==> src/rtl/lsu_axi_master.sv <==
// Load/store unit AXI-lite style master.
// Accepts one pipeline access at a time, issues it on the AXI read or write
// channels, and reports completion with a single-cycle response pulse.
// A per-transaction cycle counter aborts a stalled access with an error.
//
// state | meaning
// ------+-------------------------------------------------------------
// IDLE  | ready for a new request; latches the access on req_valid
// RD    | AR issued until accepted, R accepted whenever it arrives
// WR    | AW and W issued together, B accepted at any time
// RESP  | one-cycle completion pulse with captured data / error flag
module lsu_axi_master #(
    parameter int TIMEOUT = 255
) (
    input  logic        clk,
    input  logic        reset,

    input  logic        req_valid,
    output logic        req_ready,
    input  logic        req_wen,
    input  logic [31:0] req_addr,
    input  logic [31:0] req_wdata,
    input  logic [31:0] req_len,
    input  logic        req_unsign,

    output logic        resp_valid,
    output logic [31:0] resp_rdata,
    output logic        resp_err,

    output logic        arvalid,
    output logic [31:0] araddr,
    output logic        load_unsign,
    input  logic        arready,

    input  logic        rvalid,
    input  logic [31:0] rdata,
    input  logic        rresp,
    output logic        rready,

    output logic        awvalid,
    output logic [31:0] awaddr,
    input  logic        awready,

    output logic        wvalid,
    output logic [31:0] wdata,
    output logic [31:0] len,
    input  logic        wready,

    input  logic        bvalid,
    output logic        bready
);

    // Counter only has to hold 0 .. TIMEOUT-1; the transition out of RD/WR
    // happens on the edge where it would reach TIMEOUT.
    localparam int CNT_W = (TIMEOUT < 2) ? 1 : $clog2(TIMEOUT);
    localparam logic [CNT_W-1:0] CNT_LAST = CNT_W'(TIMEOUT - 1);

    typedef enum logic [1:0] {
        S_IDLE = 2'd0,
        S_RD   = 2'd1,
        S_WR   = 2'd2,
        S_RESP = 2'd3
    } state_t;

    state_t state, state_nxt;

    logic [31:0]      addr_q;
    logic [31:0]      wdata_q;
    logic [31:0]      len_q;
    logic             unsign_q;
    logic [31:0]      rdata_q;
    logic             err_q;
    logic             ar_done;
    logic             aw_done;
    logic             w_done;
    logic             b_done;
    logic [CNT_W-1:0] cnt;

    logic accept;
    logic ar_hs;
    logic r_hs;
    logic aw_hs;
    logic w_hs;
    logic b_hs;
    logic wr_all;
    logic busy;
    logic tmo;

    // Handshake and completion terms shared by the FSM and the datapath.
    always_comb begin
        accept = (state == S_IDLE) && req_valid;
        ar_hs  = arvalid && arready;
        r_hs   = rvalid && rready;
        aw_hs  = awvalid && awready;
        w_hs   = wvalid && wready;
        b_hs   = bvalid && bready;
        // Handshakes in the current cycle count toward write completion.
        wr_all = (aw_done || aw_hs) && (w_done || w_hs) && (b_done || b_hs);
        busy   = (state == S_RD) || (state == S_WR);
        tmo    = busy && (cnt == CNT_LAST);
    end

    // State register.
    always_ff @(posedge clk or posedge reset) begin
        if (reset) begin
            state <= S_IDLE;
        end else begin
            state <= state_nxt;
        end
    end

    // Next-state logic; a completing handshake takes priority over timeout.
    always_comb begin
        state_nxt = state;
        case (state)
            S_IDLE: begin
                if (req_valid) begin
                    state_nxt = req_wen ? S_WR : S_RD;
                end
            end
            S_RD: begin
                if (r_hs || tmo) begin
                    state_nxt = S_RESP;
                end
            end
            S_WR: begin
                if (wr_all || tmo) begin
                    state_nxt = S_RESP;
                end
            end
            S_RESP: begin
                state_nxt = S_IDLE;
            end
            default: begin
                state_nxt = S_IDLE;
            end
        endcase
    end

    // Channel valids/readies and the response pulse, decoded from state.
    // req_ready is also gated by reset so nothing is offered while held.
    always_comb begin
        req_ready  = 1'b0;
        arvalid    = 1'b0;
        rready     = 1'b0;
        awvalid    = 1'b0;
        wvalid     = 1'b0;
        bready     = 1'b0;
        resp_valid = 1'b0;
        resp_rdata = 32'd0;
        resp_err   = 1'b0;
        case (state)
            S_IDLE: begin
                req_ready = !reset;
            end
            S_RD: begin
                arvalid = !ar_done;
                rready  = 1'b1;
            end
            S_WR: begin
                awvalid = !aw_done;
                wvalid  = !w_done;
                bready  = 1'b1;
            end
            S_RESP: begin
                resp_valid = 1'b1;
                resp_rdata = rdata_q;
                resp_err   = err_q;
            end
            default: begin
                req_ready = 1'b0;
            end
        endcase
    end

    // Request latch, channel-done flags, timeout counter and result capture.
    always_ff @(posedge clk or posedge reset) begin
        if (reset) begin
            addr_q   <= 32'd0;
            wdata_q  <= 32'd0;
            len_q    <= 32'd0;
            unsign_q <= 1'b0;
            rdata_q  <= 32'd0;
            err_q    <= 1'b0;
            ar_done  <= 1'b0;
            aw_done  <= 1'b0;
            w_done   <= 1'b0;
            b_done   <= 1'b0;
            cnt      <= '0;
        end else begin
            case (state)
                S_IDLE: begin
                    if (accept) begin
                        addr_q   <= req_addr;
                        wdata_q  <= req_wdata;
                        len_q    <= req_len;
                        unsign_q <= req_unsign;
                        rdata_q  <= 32'd0;
                        err_q    <= 1'b0;
                        ar_done  <= 1'b0;
                        aw_done  <= 1'b0;
                        w_done   <= 1'b0;
                        b_done   <= 1'b0;
                        cnt      <= '0;
                    end
                end
                S_RD: begin
                    cnt <= cnt + 1'b1;
                    if (ar_hs) begin
                        ar_done <= 1'b1;
                    end
                    if (r_hs) begin
                        rdata_q <= rdata;
                        err_q   <= !rresp;
                    end else if (tmo) begin
                        rdata_q <= 32'd0;
                        err_q   <= 1'b1;
                    end
                end
                S_WR: begin
                    cnt <= cnt + 1'b1;
                    if (aw_hs) begin
                        aw_done <= 1'b1;
                    end
                    if (w_hs) begin
                        w_done <= 1'b1;
                    end
                    if (b_hs) begin
                        b_done <= 1'b1;
                    end
                    rdata_q <= 32'd0;
                    if (wr_all) begin
                        err_q <= 1'b0;
                    end else if (tmo) begin
                        err_q <= 1'b1;
                    end
                end
                default: begin
                    cnt <= cnt;
                end
            endcase
        end
    end

    assign araddr      = addr_q;
    assign awaddr      = addr_q;
    assign wdata       = wdata_q;
    assign len         = len_q;
    assign load_unsign = unsign_q;

endmodule

==> config.mk <==
export PLATFORM = ihp-sg13g2
export DESIGN_NAME = lsu_axi_master
export DESIGN_NICKNAME = d
export VERILOG_FILES = /design/src/rtl/lsu_axi_master.sv
export SDC_FILE = /design/constraint.sdc
export NUM_CORES = 1
export LEC_CHECK = 0
export ABC_CLOCK_PERIOD_IN_PS = 9000
export BUFFER_PORTS_ARGS = -buffer_cell sg13g2_buf_4
export CORE_UTILIZATION = 35
export CTS_BUF_LIST = sg13g2_buf_4
export DETAILED_ROUTE_END_ITERATION = 8
export HOLD_SLACK_MARGIN = 0.02
export SYNTH_ARGS = -nofsm -noshare
export SYNTH_HDL_FRONTEND = slang
export SYNTH_SLANG_ARGS = --single-unit
==> constraint.sdc <==
create_clock -name clk -period 9 [get_ports clk]
set_input_delay 0.9 -clock clk [delete_from_list [all_inputs] [get_ports clk]]
set_output_delay 0.9 -clock clk [all_outputs]
set_load 0.005 [all_outputs]
==> out/metrics.yaml, run 1 <==
outcome:
  status: "finished with violations"
  violations: "fanout limit"
placement:
  io_buffers: 307
  hpwl_microns: 23120
  gp_congestion: 0.5586
power_and_ir_drop:
  p_leak_nw: 1119
  switching_share: 0.2323
  power_frac_seq: 0.540
  power.density_nw_per_um2: 161.0
  p_int_mw: 2.027
  p_switching_mw: 0.6138
  pwr-share-clk: 0.140
  p_comb_frac: 0.319
  power_mw: 2.642
  peakVddDrop_uv: 3182
timing:
  tightestPinTransition_ns: 0.3385
  slew_headroom: 0.8650
  fin_setup_tns_ns: 0
  layout_min_cycle_time_ns: 2.406
  rsz0062_at_grt: "no"
  fanout_violations: 1
  finalMaxSlewViolations: 0
  hold_viol_final: 0
  fin_crit_sh: 0.2673
  max_freq_mhz: 415.7
  setup_viol: 0
  skew_ns: 0.01322
floorplan:
  fp.dieW_microns: 215.7
  core_sq_um: 31980
  io_pins: 308
  nWellTaps: 0
  die_area_sq_um: 46530
  initial_core_util: 0.3574
  num_rows: 47
  die_height_microns: 215.7
synth:
  ys_top_cells_by_area: "dfrbpq_1 62%, mux2_1 16%, o21ai_1 3.7%"
  yosysWarnings: 1
  seq_area_frac_synth: 0.6173
  ys_ff_latch: 144
  synth_cell_types: 27
  syn-instance-count: 518
  synth_nets: 657
  synth.avg_cell_area_sq_um: 22.06
  synth_top_area_frac: 0.6173
  synthesis.area_sq_um: 11430
  yosysTopAreaCell: "dfrbpq_1"
  synth_ff_type: "dfrbpq_1"
layout:
  syn2layout_area_growth_pct: 43.59
  diodes: 0
  drive_gt1_frac: 0.4048
  final_common_cell: "buf_4"
  nNetsFinal: 1007
  final_cell_mix: "356 x buf_4, 144 x dfrbpq_1, 98 x mux2_1"
detailed_routing:
  wl_microns: 28110
  first_pass_iters: 4
  wl_per_cell_microns: 31.87
  postRouteAntennaNets: 0
  drt-initial-drc-count: 198
  viasPerCell: 5.650
  drc_errors: 0
  vias: 4983
clock_tree:
  path_clk_slew_ns: 0.04
  post_cts_resized: 0
  clk_latency_ns: 0.39
  cts_setup_buffers: 0
  clockBufferDepth: 3
  htree_num_levels: 5
  cts_sinks: 144
  cts_hold_buf: 0
  tritoncts: "built"
  numCtsBuffers: 49
  clockRootBuffer: "buf_4"
hold_path:
  hold_class: "register to register"
worst_setup_path:
  critical_path_class: "register to primary output"
  critical_path_cell_count: 6
  reg2reg_to: "len[1]"
  path_cells: "and2_1, buf_1, buf_1, buf_1, and2_1, buf_4"
  cp_max_fo: 8
  end_kind: "primary output"
  path_buf_inv: 4
  cp_data_required_time_ns: 8.10
  critPathTopFamily: "buffers and inverters"
  rrSetupSlack_ns: 7.10
  worstReg2RegStart: "state[0]"
  start_kind: "register"
  cp_common_cell: "buf_1"
  reg2regPathDepth: 8
  slowest_delay_ns: 0.19
  crit_arrival_ns: 1.51
  startpoint: "state[1]"
  worst_path_max_delay_cell: "dfrbpq_1"
  endpoint: "resp_rdata[1]"
grt:
  grt.total_usage: 0.07901
  grt_pass1_wl_microns: 41720
  grt_pass1_vias: 5607
  overflow: 0
  grt_max_degree: 17
  antenna_found_initial: 0
run:
  cap_violations: 0
-- power groups by stage --
stage,clock [mW],combinational [mW],sequential [mW]
6_report,0.371,0.843,1.43
3_3_place_gp,0,0.839,1.43
3_5_place_dp,0,0.851,1.44
2_1_floorplan,0,0.394,1.40
5_1_grt,0.409,0.913,1.46
4_1_cts,0.377,0.857,1.43
-- kinds of logic after synthesis --
family,count (synthesis),share of synthesized area
flops,144,0.6173
buf+inv,75,0.06542
xor+xnor,3,0.003811
mux,98,0.1556
compound gates,87,0.07530
simple gates,111,0.08256
-- sequential cells by signal (all words and copies together) (netlist names) --
register,flops
ar_done,1
araddr,32
aw_done,1
b_done,1
cnt,8
err_q,1
len,32
load_unsign,1
rdata_q,32
state,2
w_done,1
wdata,32
-- worst register-to-register path, delay by kind of cell, from the launching register on --
kind	cells	stage delay [ns]
buffers and inverters	5	1.19
multiplexers	1	0.21
flip-flops	1	0.19
AND/OR/NAND/NOR	2	0.17
-- area by class of cell --
class	instances	area [sq um]
multi-input cells	299	3627
fillers	1746	15570
flip-flops and latches	144	7054
clock inverters	16	87.09
repair buffers	368	4899
clock buffers	49	711.2
inverters	6	32.66
-- synthesized netlist by cell type, types with 2 or more instances --
| library cell | count |
|---|---|
| mux2_1 | 98 |
| nand2b_1 | 4 |
| nor2_1 | 8 |
| nand3_1 | 4 |
| buf_4 | 2 |
| nor2b_1 | 6 |
| a22oi_1 | 37 |
| buf_8 | 2 |
| buf_2 | 8 |
| buf_1 | 53 |
| nor3_1 | 3 |
| xor2_1 | 2 |
| inv_1 | 6 |
| a21oi_1 | 2 |
| and2_1 | 35 |
| dfrbpq_1 | 144 |
| o21ai_1 | 47 |
| nand2_1 | 43 |
| buf_16 | 4 |
| or2_1 | 3 |
-- routing by layer --
metal	global-route usage	share of wire	wire, microns	vias to the layer above
Metal1	-	-	-	2594
Metal2	0.1905	0.52	14690	2335
Metal3	0.1298	0.47	13090	54
Metal4	0.001709	0.012	336	0
Metal5	0	0	0	-
-- how the worst min path moves through the flow --
stage	from	endpoint	slack, ns	depth (start not counted)
detailed placement	cnt[7]	cnt[7]	0.29	1
CTS	cnt[7]	cnt[7]	0.31	1
floorplan	cnt[7]	cnt[7]	0.27	1
global route	cnt[7]	cnt[7]	0.32	1
global placement	cnt[5]	cnt[5]	0.29	1
finish	cnt[7]	cnt[7]	0.30	1
-- stage by stage --
step	hold WS (ns)	cell area, sq um	setup slack [ns]	util	std cells
floorplan	0.2708	11430	5.436	-	518
global placement	0.2873	15610	6.488	0.4882	817
detailed placement	0.2914	15610	6.370	0.4882	817
CTS	0.3069	16410	6.565	0.5132	882
global route	0.3204	16410	6.398	0.5132	882
finish	0.3015	16410	6.594	0.5132	882
Power figures use the tool's default switching activity.
==> inputs of run 2 (changes only) <==
--- a/config.mk
+++ b/config.mk
@@ -5,7 +5,7 @@
 export SDC_FILE = /design/constraint.sdc
 export NUM_CORES = 1
 export LEC_CHECK = 0
-export ABC_CLOCK_PERIOD_IN_PS = 9000
+export ABC_CLOCK_PERIOD_IN_PS = 2000
 export BUFFER_PORTS_ARGS = -buffer_cell sg13g2_buf_4
 export CORE_UTILIZATION = 35
 export CTS_BUF_LIST = sg13g2_buf_4
==> constraint.sdc (replaced) <==
create_clock -name clk -period 2 [get_ports clk]
set_input_delay 0.2 -clock clk [delete_from_list [all_inputs] [get_ports clk]]
set_output_delay 0.2 -clock clk [all_outputs]
set_load 0.005 [all_outputs]
==> run 2 against run 1 <==
The run still ends with fanout limit unresolved. Clock power rose to 4.4 times the previous value. Die area unchanged. Flip-flop and latch count unchanged. Critical endpoint is now rready. Design area up 14%. Largest cell class is now non-clock buffers. Final cell count up 16%. Utilization up 7.0 points. Clock-buffer cell count unchanged. Global-route usage up 0.96 points. Clock skew down 0.0071 ns. Non-clock buffer count up 142. Sequential power rose to 4.5 times the previous value.
==> out/metrics.yaml, run 2 (synthesis gave the netlist of run 1 again) <==
worst_setup_path:
  worstReg2RegStart: "cnt[4]"
  cp_common_cell: "buf_1"
  path_cells: "buf_1, nor2b_1, buf_1, buf_1, buf_4"
  slowest_delay_ns: 0.28
  rrSetupSlack_ns: 0.55
  cp_data_required_time_ns: 1.80
  start_kind: "register"
  crit_arrival_ns: 1.59
  end_kind: "primary output"
  cp_max_fo: 8
  worst_path_max_delay_cell: "nor2b_1"
  startpoint: "state[0]"
  critical_path_class: "register to primary output"
  path_buf_inv: 4
  critPathTopFamily: "buffers and inverters"
clock_tree:
  path_clk_slew_ns: 0.04
  tritoncts: "built"
  numCtsBuffers: 49
  clk_latency_ns: 0.39
  cts_sinks: 144
  cts_setup_buffers: 0
  clockRootBuffer: "buf_4"
  clockBufferDepth: 3
  htree_num_levels: 5
power_and_ir_drop:
  switching_share: 0.2373
  peakVddDrop_uv: 7007
  pwr-share-clk: 0.136
  p_int_mw: 9.272
  power.density_nw_per_um2: 651.4
  p_leak_nw: 1042
  p_comb_frac: 0.334
  power_frac_seq: 0.530
  p_switching_mw: 2.884
floorplan:
  die_area_sq_um: 46530
  fp.dieW_microns: 215.7
  nWellTaps: 0
  initial_core_util: 0.3574
  num_rows: 47
  io_pins: 308
  core_sq_um: 31980
  die_height_microns: 215.7
grt:
  overflow: 0
  grt_pass1_wl_microns: 46690
  grt_max_degree: 17
  grt.total_usage: 0.08864
  antenna_found_initial: 0
  grt_pass1_vias: 6249
layout:
  diodes: 0
  syn2layout_area_growth_pct: 63.30
  nFillCells: 1525
  fin_area_sq_um: 18660
  nNetsFinal: 1149
  final_common_cell: "buf_4"
  final_cell_mix: "356 x buf_4, 144 x dfrbpq_1, 134 x dlygate4sd3_1"
  drive_gt1_frac: 0.3516
timing:
  layout_min_cycle_time_ns: 1.792
  slew_headroom: 0.8767
  fin_crit_sh: 0.8959
  tightestPinTransition_ns: 0.3091
  fanout_violations: 1
  rsz0062_at_grt: "no"
  fin_setup_tns_ns: 0
  max_freq_mhz: 558.1
  hold_slack_ns: 0.04785
  hold_viol_final: 0
  skew_ns: 0.006113
  finalMaxSlewViolations: 0
  setup_viol: 0
detailed_routing:
  drt-initial-drc-count: 161
  drc_errors: 0
  wl_per_cell_microns: 30.76
  first_pass_iters: 4
  metal2_length_microns: 16400
  metal4_length_microns: 231
  vias: 5526
  viasPerCell: 5.396
  wl_microns: 31500
  postRouteAntennaNets: 0
  metal3_length_microns: 14870
outcome:
  status: "finished with violations"
  violations: "fanout limit"
placement:
  gp_congestion: 0.5877
  io_buffers: 307
  hpwl_microns: 23310
  dpl_cell_area_sq_um: 15680
run:
  cap_violations: 0
hold_path:
  hold_class: "primary input to register"
  worstHoldStart: "req_wen"
==> run 2: cell types whose count changed in the layout (fill, tap and decap cells not counted) <==
| cell | before | now |
|---|---|---|
| buf_1 | 61 | 67 |
| buf_2 | 0 | 2 |
| dlygate4sd3_1 | 0 | 134 |
| inv_1 | 22 | 21 |
| inv_2 | 0 | 1 |
==> run 2: path summary, 6_finish.rpt <==
path / endpoint / depth (start not counted)
max: rready / 5
min: state[1] / 3
max reg2reg: rdata_q[24] / 6
min reg2reg: cnt[6] / 2
max in group asynchronous: wdata[16] / 5
min in group asynchronous: cnt[6] / 2
==> run 2: through the flow <==
stage | utilization | power [mW] | std cells | setup slack [ns]
6_report | 0.5836 | 12.16 | 1024 | 0.2081
5_1_grt | 0.5836 | 12.76 | 1024 | 0.02817
4_1_cts | 0.5831 | 12.16 | 1023 | 0.1714
3_5_place_dp | 0.4902 | 10.31 | 825 | 0.5453
3_3_place_gp | 0.4902 | 10.25 | 825 | 0.6031
2_1_floorplan | - | 8.040 | 518 | 0.3379
==> run 2: worst reg2reg max path, stage delays in order, from the launching register on <==
cell and delay, ns:
dfrbpq_1 0.22, nand4_1 0.21, nor4_2 0.26, or2_1 0.15, buf_1 0.17, buf_1 0.21, o21ai_1 0.11
==> run 2: area by class of cell <==
class,instances,area [sq um],area share
multi-input cells,299,3627,0.1943
flip-flops and latches,144,7054,0.3780
repair buffers,510,7149,0.3830
clock buffers,49,711.2,0.03811
clock inverters,16,87.09,0.004667
inverters,6,34.47,0.001847
==> run 2: repair_timing <==
action / 4_1_cts / 5_1_grt
resized for setup: 0 / 0
hold buffers: 133 / 1
endpoints found under the hold margin: 133 / 1
==> run 2: power by group through the flow <==
stage	combinational [mW]	clock [mW]	sequential, mW
2_1_floorplan	1.77	0	6.27
3_3_place_gp	3.82	0	6.43
3_5_place_dp	3.85	0	6.46
4_1_cts	4.05	1.68	6.43
5_1_grt	4.37	1.83	6.56
6_report	4.06	1.65	6.45
==> run 2: per-layer routing <==
metal	vias to the layer above	part of all wire	GRT usage
Metal1	2885	-	-
Metal2	2587	0.52	0.2126
Metal3	52	0.47	0.1477
Metal4	2	0.0073	0.0003798
Metal5	-	0	0
